<file path="config.mk">
export PLATFORM = ihp-sg13g2
export DESIGN_NAME = execute_block_flat
export DESIGN_NICKNAME = d
export VERILOG_FILES = /design/src/rtl/execute_if.sv /design/src/rtl/execute_block.sv /design/src/flat_wrapper.sv
export SDC_FILE = /design/constraint.sdc
export NUM_CORES = 1
export LEC_CHECK = 0
export BUFFER_PORTS_ARGS = -buffer_cell sg13g2_buf_2
export CAP_MARGIN = 10
export CORE_MARGIN = 18
export CORE_UTILIZATION = 61
export CTS_CLUSTER_DIAMETER = 100
export CTS_CLUSTER_SIZE = 8
export DETAILED_ROUTE_END_ITERATION = 8
export PLACE_DENSITY = 0.91
export RECOVER_POWER = 50
export SYNTH_ARGS = -nofsm -noshare
export SYNTH_HDL_FRONTEND = slang
export SYNTH_SLANG_ARGS = --single-unit
export TNS_END_PERCENT = 100
</file>
<file path="constraint.sdc">
create_clock -name clk -period 2.75 [get_ports clk]
set_clock_uncertainty 0.05 [all_clocks]
set_input_delay 0.1375 -clock clk [delete_from_list [all_inputs] [get_ports clk]]
set_output_delay 0.1375 -clock clk [all_outputs]
set_load 0.01 [all_outputs]
</file>
<file path="src/rtl/execute_if.sv">
// Execute-stage bundle: register-read stage inputs and the registered
// results/controls handed on to the data-memory stage.
interface execute_if;
    logic [15:0] op_a;
    logic [15:0] op_b;
    logic [3:0]  alu_op;
    logic        valid_rr;
    logic [15:0] store_data_rr;
    logic        mem_rw_rr;
    logic        mem_en_rr;
    logic        mem_mux_sel_rr;
    logic [15:0] ans_ex;
    logic [15:0] DM_data;
    logic        mem_rw_ex;
    logic        mem_en_ex;
    logic        mem_mux_sel_dm;
    logic        z_ex;
    logic        c_ex;
    logic        stall_ex;

    modport master (
        output op_a, op_b, alu_op, valid_rr, store_data_rr,
               mem_rw_rr, mem_en_rr, mem_mux_sel_rr,
        input  ans_ex, DM_data, mem_rw_ex, mem_en_ex, mem_mux_sel_dm,
               z_ex, c_ex, stall_ex
    );

    modport slave (
        input  op_a, op_b, alu_op, valid_rr, store_data_rr,
               mem_rw_rr, mem_en_rr, mem_mux_sel_rr,
        output ans_ex, DM_data, mem_rw_ex, mem_en_ex, mem_mux_sel_dm,
               z_ex, c_ex, stall_ex
    );
endinterface

</file>
<file path="src/rtl/execute_block.sv">
// Execute stage: single-cycle ALU with registered result, flags and memory
// controls; optional 16-cycle shift-add multiplier enabled by EXECUTE_MUL_EN.
module execute_block (
    input  logic     clk,
    input  logic     reset,
    execute_if.slave bus
);
    localparam logic [3:0] OP_ADD   = 4'd0;
    localparam logic [3:0] OP_SUB   = 4'd1;
    localparam logic [3:0] OP_AND   = 4'd2;
    localparam logic [3:0] OP_OR    = 4'd3;
    localparam logic [3:0] OP_XOR   = 4'd4;
    localparam logic [3:0] OP_NOT   = 4'd5;
    localparam logic [3:0] OP_SLL   = 4'd6;
    localparam logic [3:0] OP_SRL   = 4'd7;
    localparam logic [3:0] OP_SRA   = 4'd8;
    localparam logic [3:0] OP_MUL   = 4'd9;
    localparam logic [3:0] OP_PASSB = 4'd10;

    logic [16:0] w_add;
    logic [16:0] w_sub;
    logic [15:0] w_alu_res;
    logic        w_alu_c;
    logic        w_stall;
    logic        w_mul_done;
    logic [15:0] w_mul_res;
    logic [15:0] w_mul_dm;
    logic        w_mul_rw;
    logic        w_mul_en;
    logic        w_mul_mux;
    logic        w_wr_en;
    logic [15:0] w_ans_d;
    logic [15:0] w_dm_d;
    logic        w_c_d;
    logic        w_rw_d;
    logic        w_en_d;
    logic        w_mux_d;

    logic [15:0] r_ans;
    logic [15:0] r_dm;
    logic        r_rw;
    logic        r_en;
    logic        r_mux;
    logic        r_z;
    logic        r_c;

    // Carry out of SUB is the "no borrow" bit, i.e. A >= B unsigned.
    assign w_add = {1'b0, bus.op_a} + {1'b0, bus.op_b};
    assign w_sub = {1'b0, bus.op_a} + {1'b0, ~bus.op_b} + 17'd1;

    // Single-cycle ALU result and carry
    always_comb begin
        w_alu_res = bus.op_a;
        w_alu_c   = 1'b0;
        case (bus.alu_op)
            OP_ADD:   begin w_alu_res = w_add[15:0]; w_alu_c = w_add[16]; end
            OP_SUB:   begin w_alu_res = w_sub[15:0]; w_alu_c = w_sub[16]; end
            OP_AND:   w_alu_res = bus.op_a & bus.op_b;
            OP_OR:    w_alu_res = bus.op_a | bus.op_b;
            OP_XOR:   w_alu_res = bus.op_a ^ bus.op_b;
            OP_NOT:   w_alu_res = ~bus.op_a;
            OP_SLL:   w_alu_res = bus.op_a << bus.op_b[3:0];
            OP_SRL:   w_alu_res = bus.op_a >> bus.op_b[3:0];
            OP_SRA:   w_alu_res = $signed(bus.op_a) >>> bus.op_b[3:0];
            OP_MUL:   w_alu_res = 16'h0000;
            OP_PASSB: w_alu_res = bus.op_b;
            default:  w_alu_res = bus.op_a;
        endcase
    end

`ifdef EXECUTE_MUL_EN
    typedef enum logic [1:0] {
        S_IDLE = 2'd0,
        S_BUSY = 2'd1,
        S_DONE = 2'd2
    } mul_state_t;

    mul_state_t  r_state;
    logic [15:0] r_mcand;
    logic [15:0] r_mplier;
    logic [15:0] r_acc;
    logic [3:0]  r_cnt;
    logic [15:0] r_mul_dm;
    logic        r_mul_rw;
    logic        r_mul_en;
    logic        r_mul_mux;
    logic        w_mul_start;

    assign w_mul_start = (r_state == S_IDLE) && bus.valid_rr && (bus.alu_op == OP_MUL);
    assign w_stall     = w_mul_start || (r_state == S_BUSY);
    assign w_mul_done  = (r_state == S_DONE);
    assign w_mul_res   = r_acc;
    assign w_mul_dm    = r_mul_dm;
    assign w_mul_rw    = r_mul_rw;
    assign w_mul_en    = r_mul_en;
    assign w_mul_mux   = r_mul_mux;

    // Multiplier sequencer: capture, 16 shift-add iterations, one result cycle
    always_ff @(posedge clk) begin
        if (!reset) begin
            r_state   <= S_IDLE;
            r_mcand   <= 16'h0000;
            r_mplier  <= 16'h0000;
            r_acc     <= 16'h0000;
            r_cnt     <= 4'd0;
            r_mul_dm  <= 16'h0000;
            r_mul_rw  <= 1'b0;
            r_mul_en  <= 1'b0;
            r_mul_mux <= 1'b0;
        end else begin
            case (r_state)
                S_IDLE: begin
                    if (w_mul_start) begin
                        r_mcand   <= bus.op_a;
                        r_mplier  <= bus.op_b;
                        r_acc     <= 16'h0000;
                        r_cnt     <= 4'd0;
                        r_mul_dm  <= bus.store_data_rr;
                        r_mul_rw  <= bus.mem_rw_rr;
                        r_mul_en  <= bus.mem_en_rr;
                        r_mul_mux <= bus.mem_mux_sel_rr;
                        r_state   <= S_BUSY;
                    end
                end
                S_BUSY: begin
                    if (r_mplier[0]) begin
                        r_acc <= r_acc + r_mcand;
                    end
                    r_mcand  <= r_mcand << 1;
                    r_mplier <= r_mplier >> 1;
                    r_cnt    <= r_cnt + 4'd1;
                    if (r_cnt == 4'd15) begin
                        r_state <= S_DONE;
                    end
                end
                S_DONE:  r_state <= S_IDLE;
                default: r_state <= S_IDLE;
            endcase
        end
    end
`else
    assign w_stall    = 1'b0;
    assign w_mul_done = 1'b0;
    assign w_mul_res  = 16'h0000;
    assign w_mul_dm   = 16'h0000;
    assign w_mul_rw   = 1'b0;
    assign w_mul_en   = 1'b0;
    assign w_mul_mux  = 1'b0;
`endif

    // Select what the output registers load: multiplier result, ALU result, or a bubble
    always_comb begin
        w_wr_en = 1'b0;
        w_ans_d = 16'h0000;
        w_dm_d  = 16'h0000;
        w_c_d   = 1'b0;
        w_rw_d  = 1'b0;
        w_en_d  = 1'b0;
        w_mux_d = 1'b0;
        if (w_mul_done) begin
            w_wr_en = 1'b1;
            w_ans_d = w_mul_res;
            w_dm_d  = w_mul_dm;
            w_rw_d  = w_mul_rw;
            w_en_d  = w_mul_en;
            w_mux_d = w_mul_mux;
        end else if (!w_stall && bus.valid_rr) begin
            w_wr_en = 1'b1;
            w_ans_d = w_alu_res;
            w_dm_d  = bus.store_data_rr;
            w_c_d   = w_alu_c;
            w_rw_d  = bus.mem_rw_rr;
            w_en_d  = bus.mem_en_rr;
            w_mux_d = bus.mem_mux_sel_rr;
        end else begin
            w_wr_en = 1'b0;
        end
    end

    // Output registers; a bubble clears memory controls and holds data and flags
    always_ff @(posedge clk) begin
        if (!reset) begin
            r_ans <= 16'h0000;
            r_dm  <= 16'h0000;
            r_rw  <= 1'b0;
            r_en  <= 1'b0;
            r_mux <= 1'b0;
            r_z   <= 1'b0;
            r_c   <= 1'b0;
        end else if (w_wr_en) begin
            r_ans <= w_ans_d;
            r_dm  <= w_dm_d;
            r_rw  <= w_rw_d;
            r_en  <= w_en_d;
            r_mux <= w_mux_d;
            r_z   <= (w_ans_d == 16'h0000);
            r_c   <= w_c_d;
        end else begin
            r_rw  <= 1'b0;
            r_en  <= 1'b0;
            r_mux <= 1'b0;
        end
    end

    assign bus.ans_ex         = r_ans;
    assign bus.DM_data        = r_dm;
    assign bus.mem_rw_ex      = r_rw;
    assign bus.mem_en_ex      = r_en;
    assign bus.mem_mux_sel_dm = r_mux;
    assign bus.z_ex           = r_z;
    assign bus.c_ex           = r_c;
    assign bus.stall_ex       = w_stall;
endmodule
</file>
<file path="src/flat_wrapper.sv">
// flat-port wrapper written by rule: the top's interface ports become plain ports
module execute_block_flat 
  (clk, reset, bus_op_a, bus_op_b, bus_alu_op, bus_valid_rr, bus_store_data_rr, bus_mem_rw_rr, bus_mem_en_rr, bus_mem_mux_sel_rr, bus_ans_ex, bus_DM_data, bus_mem_rw_ex, bus_mem_en_ex, bus_mem_mux_sel_dm, bus_z_ex, bus_c_ex, bus_stall_ex);
  execute_if bus_i ();
  input  logic clk;
  input  logic reset;
  input wire logic [$bits(bus_i.op_a)-1:0] bus_op_a;
  input wire logic [$bits(bus_i.op_b)-1:0] bus_op_b;
  input wire logic [$bits(bus_i.alu_op)-1:0] bus_alu_op;
  input wire logic [$bits(bus_i.valid_rr)-1:0] bus_valid_rr;
  input wire logic [$bits(bus_i.store_data_rr)-1:0] bus_store_data_rr;
  input wire logic [$bits(bus_i.mem_rw_rr)-1:0] bus_mem_rw_rr;
  input wire logic [$bits(bus_i.mem_en_rr)-1:0] bus_mem_en_rr;
  input wire logic [$bits(bus_i.mem_mux_sel_rr)-1:0] bus_mem_mux_sel_rr;
  output wire logic [$bits(bus_i.ans_ex)-1:0] bus_ans_ex;
  output wire logic [$bits(bus_i.DM_data)-1:0] bus_DM_data;
  output wire logic [$bits(bus_i.mem_rw_ex)-1:0] bus_mem_rw_ex;
  output wire logic [$bits(bus_i.mem_en_ex)-1:0] bus_mem_en_ex;
  output wire logic [$bits(bus_i.mem_mux_sel_dm)-1:0] bus_mem_mux_sel_dm;
  output wire logic [$bits(bus_i.z_ex)-1:0] bus_z_ex;
  output wire logic [$bits(bus_i.c_ex)-1:0] bus_c_ex;
  output wire logic [$bits(bus_i.stall_ex)-1:0] bus_stall_ex;
  assign bus_i.op_a = bus_op_a;
  assign bus_i.op_b = bus_op_b;
  assign bus_i.alu_op = bus_alu_op;
  assign bus_i.valid_rr = bus_valid_rr;
  assign bus_i.store_data_rr = bus_store_data_rr;
  assign bus_i.mem_rw_rr = bus_mem_rw_rr;
  assign bus_i.mem_en_rr = bus_mem_en_rr;
  assign bus_i.mem_mux_sel_rr = bus_mem_mux_sel_rr;
  assign bus_ans_ex = bus_i.ans_ex;
  assign bus_DM_data = bus_i.DM_data;
  assign bus_mem_rw_ex = bus_i.mem_rw_ex;
  assign bus_mem_en_ex = bus_i.mem_en_ex;
  assign bus_mem_mux_sel_dm = bus_i.mem_mux_sel_dm;
  assign bus_z_ex = bus_i.z_ex;
  assign bus_c_ex = bus_i.c_ex;
  assign bus_stall_ex = bus_i.stall_ex;
  execute_block u_core (.clk(clk), .reset(reset), .bus(bus_i));
endmodule
</file>
==> results.yml, run 1 <==
sta:
  drv_fanout: 0
  hold_viol_final: 0
  period_share_pct: 90.4
  fin_crit_ns: 2.49
  tightest_slew_ns: 0.675
  fin_ws_ns: 0.263
  grt_setup_unrepaired: "false"
  fmax_mhz: 402
  finalMaxSlewViolations: 0
  setup_violations: 0
  tns_ns: 0
  max-slew-margin-rel_pct: 73.1
finish:
  fin_area_um2: 11600
  nets: 1096
  area_growth_pct: 11.1
  diodes: 0
  postLayoutCoreUtil_pct: 69.4
  drive_above_1_share_pct: 7.41
global_route:
  grt_pass1_wl_um: 43800
  antenna_found_initial: 0
  grt_max_degree: 9
  grt_overflow: 0
  grt.total_usage_pct: 13.2
  grt_pass1_vias: 6804
clocking:
  clk_path_buf_depth: 2
  cts-root-buf: "buf_4"
  cts_resized: 0
  cts.clk_slew.worst_paths_ns: 0.04
  h-tree-depth: 3
  numCtsBuffers: 9
  clock_latency_ns: 0.22
  cts_tree: "built"
  cts.sinks: 37
floorplanning:
  die-area_um2: 27900
  die_x_um: 167
  die_y_um: 167
  pin_count: 96
  tapCellCount: 0
  num_rows: 34
  coreArea_um2: 16800
  initial_core_util_pct: 62.5
job:
  maxCapViolCount: 0
critical_path:
  crit_type: "in2reg"
  required_ns: 2.79
  path_cells: "buf_2 > buf_1 > buf_1 > mux4_1 > nor2_1 > nor2_1 > o21ai_1 > nand2_1 > o21ai_1 > nand4_1 > nor3_1 > nand4_1 > nor4_2 > nand4_1 > o21ai_1"
  cp-start-kind: "input port"
  endpoint_kind: "register"
  slowest_delay_ns: 0.37
  cp_max_fo: 8
  worstPathArrival_ns: 2.53
  cpMaxStageDelayCell: "buf_1"
synthesis:
  yosys.area.top_type: "dfrbpq_1"
  ys_seq_area_share_pct: 17.3
  ys_top_cells_by_count: "101 x nand2_1, 94 x nor2_1, 91 x buf_1"
  netlist_instances: 897
  yosys_register_bits: 37
  synth.area.top_cells: "dfrbpq_1 17%, o21ai_1 7.8%, mux2_1 7.4%, nand2_1 7.0%, mux4_1 6.5%"
  synthDistinctLibCells: 35
  ys.flop_type: "dfrbpq_1"
  postSynthAreaPerCell_um2: 11.7
  synth_most_common_cell: "nand2_1"
  synth_top_area_share_pct: 17.3
  ys_warn_count: 1
  synth_area_um2: 10500
outcome:
  outcome: "complete, no violations"
hold_path:
  hp-class: "in2reg"
route:
  ant_nets: 0
  drt-pass1-iter-count: 5
  vias: 7306
  avgViaCountPerCell: 7.03
  wire_per_inst_um: 26.8
  drt_iter0_drc: 588
  drcViolationCount: 0
  drt-total-wl_um: 27800
place:
  dp_slack_ns: 0.130
  globalplace.congestion: 0.614
  post-dp-hpwl_um: 22800
  placed_area_um2: 11500
  io_buffers: 94
power:
  p_leak_nw: 360
  peakVddDrop_v: 0.00223
  power_density_nw_per_um2: 143
metal layers:
metal | track usage [%] | share of wire [%] | wire length [um] | vias to the layer above
Metal5 | 0 | 0.22 | 60 | -
Metal4 | 0.799 | 9.2 | 2570 | 14
Metal3 | 19.9 | 42 | 11800 | 508
Metal2 | 33.7 | 48 | 13400 | 3326
Metal1 | - | - | - | 3458
cell families (layout without fill, tap and decap cells):
family / count (synthesis) / after routing / synth area share (%)
AO/OA/AOI/OAI: 233 / 233 / 22.5
XOR/XNOR: 24 / 24 / 3.32
buffers and inverters: 134 / 240 / 9.30
flip-flops: 37 / 37 / 17.3
multiplexers: 61 / 61 / 14.0
other: 2 / 38 / 0.139
AND/OR/NAND/NOR: 406 / 406 / 33.4
cell usage in the layout, fill, tap and decap left out, types with 37 or more instances in the layout:
master	instances
tiehi	37
o21ai_1	90
buf_2	63
mux2_1	43
nand3_1	48
nor2_1	94
a21oi_1	72
dfrbpq_1	37
nand2_1	101
buf_1	131
where the power goes:
part	switching, mW	internal [mW]
Sequential	0.00980	0.766
Combinational	0.381	0.255
Clock	0.129	0.123
through the flow:
| step | hold slack, ns | power (mW) | cells |
|---|---|---|---|
| global route | 0.000824 | 1.75 | 1039 |
| floorplan | 0.174 | 1.23 | 933 |
| global placement | 0.236 | 1.39 | 1025 |
| finish | 0.0210 | 1.66 | 1039 |
| detailed placement | 0.239 | 1.40 | 1025 |
| CTS | 0.00776 | 1.65 | 1037 |
what timing repair did:
item / CTS / global route
endpoints found under the hold margin: 0 / 2
hold buffers: 0 / 2
setup buffers: 0 / 0
final cells by class:
class | instances | area (um^2)
Clock inverter | 3 | 16.3
Clock buffer | 9 | 131
Tie cell | 38 | 276
Multi-Input combinational cell | 724 | 7680
Fill cell | 952 | 5140
Inverter | 32 | 174
Sequential cell | 37 | 1810
Timing Repair Buffer | 196 | 1550
critical path: cells and delay by family:
kind | cells | cell delay (ns)
mux | 1 | 0.34
buf+inv | 3 | 0.71
simple gates | 8 | 1.09
compound gates | 3 | 0.24
state kept, by name, summed over array words and instances (netlist names):
register / cells
u_core.bus.ans_ex: 16
u_core.bus.DM_data: 16
u_core.bus.z_ex: 1
u_core.bus.mem_en_ex: 1
u_core.bus.mem_mux_sel_dm: 1
u_core.bus.mem_rw_ex: 1
u_core.bus.c_ex: 1
worst paths after layout:
check	to	slack [ns]	start	depth (start not counted)
worst min register to register	u_core.bus.DM_data[1]$_SDFFE_PN0P_	0.25	u_core.bus.DM_data[1]$_SDFFE_PN0P_	2
worst max register to register	u_core.bus.c_ex$_SDFFE_PN0P_	2.08	u_core.bus.c_ex$_SDFFE_PN0P_	4
worst min-delay path	u_core.bus.mem_mux_sel_dm$_SDFF_PN0_	0.02	bus_mem_mux_sel_rr	2
worst max-delay path	u_core.bus.z_ex$_SDFFE_PN0P_	0.26	bus_op_b[0]	15
No activity file was read; power rests on OpenSTA's default activity.
==> inputs of run 2 (changes only) <==
--- a/config.mk
+++ b/config.mk
@@ -8,11 +8,11 @@
 export BUFFER_PORTS_ARGS = -buffer_cell sg13g2_buf_2
 export CAP_MARGIN = 10
 export CORE_MARGIN = 18
-export CORE_UTILIZATION = 61
+export CORE_UTILIZATION = 50
 export CTS_CLUSTER_DIAMETER = 100
 export CTS_CLUSTER_SIZE = 8
 export DETAILED_ROUTE_END_ITERATION = 8
-export PLACE_DENSITY = 0.91
+export PLACE_DENSITY = 0.77
 export RECOVER_POWER = 50
 export SYNTH_ARGS = -nofsm -noshare
 export SYNTH_HDL_FRONTEND = slang
==> results.yml, run 2 (synthesis results as in run 1) <==
critical_path:
  path_delay_family: "simple AND/OR/NAND/NOR gates"
  endpoint_kind: "register"
  cp_max_fo: 7
  cp_common_cell: "nand4_1"
  slowest_delay_ns: 0.26
  required_ns: 2.74
  cp-start-kind: "input port"
  path_cells: "buf_2 > buf_1 > nand2b_1 > a21oi_1 > a21o_1 > nand4_1 > a221oi_1 > nor4_2 > buf_1 > and4_1 > nor4_1 > nand4_1 > nor4_2 > nand4_1 > o21ai_1"
  worstPathArrival_ns: 2.48
  regToRegSetupSlack_ns: 2.09
  crit_type: "in2reg"
  cpMaxStageDelayCell: "nor4_1"
  crit_buf_inv: 3
power:
  p_leak_nw: 589
  peakVddDrop_v: 0.00256
  power.total_mw: 1.80
  power_density_nw_per_um2: 153
route:
  avgViaCountPerCell: 6.81
  vias: 7135
  drt-pass1-iter-count: 7
  wire_per_inst_um: 27.3
  drcViolationCount: 0
  drt_iter0_drc: 511
  ant_nets: 0
  drt-total-wl_um: 28600
sta:
  tns_ns: 0
  max-slew-margin-rel_pct: 76.1
  fmax_mhz: 401
  setup_violations: 0
  fin_ws_ns: 0.258
  grt_setup_unrepaired: "false"
  drv_fanout: 0
  fin_crit_ns: 2.49
  hold_slack_ns: 0.0698
  hold_viol_final: 0
  finalMaxSlewViolations: 0
  tightest_slew_ns: 0.599
  period_share_pct: 90.6
clocking:
  cts_resized: 0
  cts_setup_buffers: 0
  clock_latency_ns: 0.17
  clk_path_buf_depth: 2
  cts_tree: "built"
  cts.clk_slew.worst_paths_ns: 0.03
  cts.sinks: 37
  h-tree-depth: 3
  numCtsBuffers: 9
  cts-root-buf: "buf_8"
  cts_hold_buf: 0
global_route:
  grt_overflow: 0
  grt.total_usage_pct: 11.5
  grt_max_degree: 9
  grt_pass1_vias: 6791
  antenna_found_initial: 0
  grt_pass1_wl_um: 44800
floorplanning:
  die_y_um: 181
  pin_count: 96
  initial_core_util_pct: 50.5
  num_rows: 38
  die-area_um2: 32700
  tapCellCount: 0
  die_x_um: 181
  coreArea_um2: 20800
outcome:
  outcome: "complete, no violations"
place:
  io_buffers: 94
  post-dp-hpwl_um: 24200
  placed_area_um2: 11600
  globalplace.congestion: 0.577
  dp_slack_ns: 0.143
finish:
  mostFrequentLayoutCell: "buf_1"
  nets: 1104
  area_growth_pct: 12.2
  fin_area_um2: 11800
  drive_above_1_share_pct: 6.88
  final_cell_mix: "146 x buf_1, 101 x nand2_1, 94 x nor2_1"
  diodes: 0
hold_path:
  hp-class: "in2reg"
job:
  maxCapViolCount: 0
[run 2: changes by cell type in the layout (fill, tap and decap cells not counted), sizes merged]
cell	delta
buf	+10
dlygate4sd3	-2
[run 2: worst paths after layout]
path,from,end,depth (start not counted)
min,bus_mem_en_rr,u_core.bus.mem_en_ex$_SDFF_PN0_,2
max,bus_op_b[0],u_core.bus.z_ex$_SDFFE_PN0P_,15
min reg2reg,u_core.bus.DM_data[13]$_SDFFE_PN0P_,u_core.bus.DM_data[13]$_SDFFE_PN0P_,2
max reg2reg,u_core.bus.c_ex$_SDFFE_PN0P_,u_core.bus.c_ex$_SDFFE_PN0P_,4
[run 2: cell type report]
class / instances / area, um^2
Sequential cell: 37 / 1810
Clock buffer: 9 / 212
Timing Repair Buffer: 204 / 1590
Clock inverter: 3 / 16.3
Inverter: 32 / 174
Fill cell: 1300 / 9000
Multi-Input combinational cell: 724 / 7680
Tie cell: 38 / 276
[run 2: per-stage QoR]
stage,instances,utilization (%)
2_1_floorplan,933,-
3_3_place_gp,1035,55.9
3_5_place_dp,1035,55.9
4_1_cts,1047,57.0
5_1_grt,1047,56.6
6_report,1047,56.6
[run 2: metal layers]
layer | GRT usage, % | wire (um)
Metal2 | 28.4 | 13000
Metal3 | 18.4 | 13200
Metal5 | 0 | 29
Metal4 | 0.533 | 2320
[run 2: power breakdown]
group | internal [mW] | switching, mW
clock network | 0.243 | 0.139
registers | 0.769 | 0.00981
logic | 0.255 | 0.379
[run 2: worst register-to-register path, stage by stage (launching register included)]
cell and delay, ns:
dfrbpq_1 0.19, o21ai_1 0.06, inv_1 0.06, nand3_1 0.07, o21ai_1 0.10
==> inputs of run 3 (changes only) <==
--- a/config.mk
+++ b/config.mk
@@ -7,12 +7,12 @@
 export LEC_CHECK = 0
 export BUFFER_PORTS_ARGS = -buffer_cell sg13g2_buf_2
 export CAP_MARGIN = 10
-export CORE_MARGIN = 18
+export CORE_MARGIN = 24
 export CORE_UTILIZATION = 50
 export CTS_CLUSTER_DIAMETER = 100
 export CTS_CLUSTER_SIZE = 8
 export DETAILED_ROUTE_END_ITERATION = 8
-export PLACE_DENSITY = 0.77
+export PLACE_DENSITY = 0.8
 export RECOVER_POWER = 50
 export SYNTH_ARGS = -nofsm -noshare
 export SYNTH_HDL_FRONTEND = slang
==> constraint.sdc (replaced) <==
create_clock -name clk -period 2.2 [get_ports clk]
set_clock_uncertainty 0.05 [all_clocks]
set_input_delay 0.11 -clock clk [delete_from_list [all_inputs] [get_ports clk]]
set_output_delay 0.11 -clock clk [all_outputs]
set_load 0.01 [all_outputs]
==> results.yml, run 3 (synthesis results as in run 1) <==
outcome:
  outcome: "complete, no violations"
power:
  p_comb_share_pct: 39.3
  power_frac_seq_pct: 40.6
  p_clk_share_pct: 20.2
  internal_power_mw: 1.69
  p_sw_share_pct: 29.7
  peakVddDrop_v: 0.00421
  power.switching_uw: 712
  p_leak_nw: 497
  power_density_nw_per_um2: 179
finish:
  final_cell_mix: "231 x buf_1, 101 x nand2_1, 93 x nor2_1, 93 x buf_2, 90 x o21ai_1"
  drive_above_1_share_pct: 12.1
  fin_area_um2: 13400
  area_growth_pct: 27.5
  diodes: 0
  mostFrequentLayoutCell: "buf_1"
  nets: 1249
  postLayoutCoreUtil_pct: 66.1
clocking:
  clock_latency_ns: 0.17
  cts-root-buf: "buf_8"
  cts.sinks: 37
  clk_path_buf_depth: 2
  numCtsBuffers: 9
  cts_tree: "built"
  cts_hold_buf: 0
  h-tree-depth: 3
  cts.clk_slew.worst_paths_ns: 0.03
sta:
  grt_setup_unrepaired: "true"
  tightest_slew_ns: 0.386
  fmax_mhz: 459
  max-slew-margin-rel_pct: 84.6
  hold_viol_final: 0
  finalMaxSlewViolations: 0
  fin_crit_ns: 2.18
  period_share_pct: 99.0
  setup_violations: 0
  drv_fanout: 0
  tns_ns: 0
global_route:
  antenna_found_initial: 0
  grt_overflow: 0
  grt_pass1_vias: 7207
  grt_pass1_wl_um: 47100
  grt_max_degree: 9
  grt.total_usage_pct: 10.8
route:
  drt-total-wl_um: 32000
  vias: 7855
  top_layer_used: "Metal5"
  avgViaCountPerCell: 6.59
  drcViolationCount: 0
  wire_per_inst_um: 26.8
  drt-pass1-iter-count: 5
  drt_iter0_drc: 859
  wl_metal2_um: 14700
  ant_nets: 0
  wl_metal4_um: 3310
  routed-wl-metal3_um: 13800
critical_path:
  reg2regPathDepth: 4
  endpoint_kind: "register"
  cp_max_fo: 4
  worstPathArrival_ns: 2.17
  regToRegSetupSlack_ns: 1.54
  setup.worst_path.start: "bus_op_b[4]"
  required_ns: 2.19
  cp-start-kind: "input port"
  crit_type: "in2reg"
  rr_startpoint: "u_core.bus.c_ex$_SDFFE_PN0P_"
  r2r-end: "u_core.bus.c_ex$_SDFFE_PN0P_"
  setup.worst_path.end: "u_core.bus.z_ex$_SDFFE_PN0P_"
job:
  maxCapViolCount: 0
place:
  io_buffers: 94
  post-dp-hpwl_um: 25900
  globalplace.congestion: 0.588
  placed_area_um2: 12800
floorplanning:
  coreArea_um2: 20200
  initial_core_util_pct: 51.9
  num_rows: 37
  die-area_um2: 37200
  die_y_um: 193
  die_x_um: 193
  tapCellCount: 0
  pin_count: 96
hold_path:
  hp-class: "in2reg"
## run 3: what timing repair did
| item | CTS | global route |
|---|---|---|
| setup endpoints to repair | 1 | 5 |
| gates resized for setup | 0 | 35 |
| setup buffers | 1 | 14 |
| pin swaps | 1 | 37 |
## run 3: area by class of cell
type,instances,area [um^2]
inverters,32,174
flip-flops and latches,37,1810
clock buffers,9,212
tie cells,38,276
multi-input cells,724,7760
clock inverters,3,16.3
fillers,1113,6840
repair buffers,349,3110
## run 3: worst max-delay path, cell delays in order
cell and delay [ns]:
buf_16 0.06, xnor2_1 0.13, buf_1 0.10, nor4_2 0.18, a22oi_1 0.10, and3_1 0.11
a221oi_1 0.13, buf_2 0.15, a221oi_1 0.10, buf_2 0.11, buf_1 0.10, nor4_2 0.19
nor3_2 0.10, and4_1 0.10, nor3_1 0.14, nand3_1 0.15, o21ai_1 0.10
## run 3: how the worst min path moves through the flow
| stage | slack (ns) | cells after the start | startpoint | to |
|---|---|---|---|---|
| 3_3_place_gp | 0.21 | 2 | bus_mem_mux_sel_rr | u_core.bus.mem_mux_sel_dm$_SDFF_PN0_ |
| 5_1_grt | 0.02 | 2 | bus_mem_mux_sel_rr | u_core.bus.mem_mux_sel_dm$_SDFF_PN0_ |
| 4_1_cts | 0.03 | 2 | bus_mem_mux_sel_rr | u_core.bus.mem_mux_sel_dm$_SDFF_PN0_ |
| 2_1_floorplan | 0.15 | 1 | bus_mem_en_rr | u_core.bus.mem_en_ex$_SDFF_PN0_ |
| 6_report | 0.04 | 2 | bus_mem_mux_sel_rr | u_core.bus.mem_mux_sel_dm$_SDFF_PN0_ |
| 3_5_place_dp | 0.21 | 2 | bus_mem_mux_sel_rr | u_core.bus.mem_mux_sel_dm$_SDFF_PN0_ |
## run 3: power groups by stage
stage / sequential [mW] / combinational (mW) / clock (mW)
final: 0.973 / 0.941 / 0.483
after global routing: 0.976 / 1.02 / 0.511
after CTS: 0.974 / 0.886 / 0.490
after detailed placement: 0.981 / 0.880 / 0
after global placement: 0.979 / 0.864 / 0
after floorplan: 0.987 / 0.546 / 0
## run 3: per-stage QoR
step / setup slack (ns) / cells / power (mW) / hold WS, ns
after floorplan: 0.116 / 933 / 1.53 / 0.147
after global placement: -0.138 / 1165 / 1.84 / 0.210
after detailed placement: -0.168 / 1165 / 1.86 / 0.213
after CTS: 0.00807 / 1178 / 2.35 / 0.0265
after global routing: -0.104 / 1192 / 2.50 / 0.0239
final: 0.0219 / 1192 / 2.40 / 0.0401
## run 3: per-layer routing
layer | vias up | global-route usage (%)
Metal2 | 3540 | 27.0
Metal1 | 3760 | -
Metal4 | 24 | 0.567
Metal3 | 531 | 16.9
Metal5 | - | 0
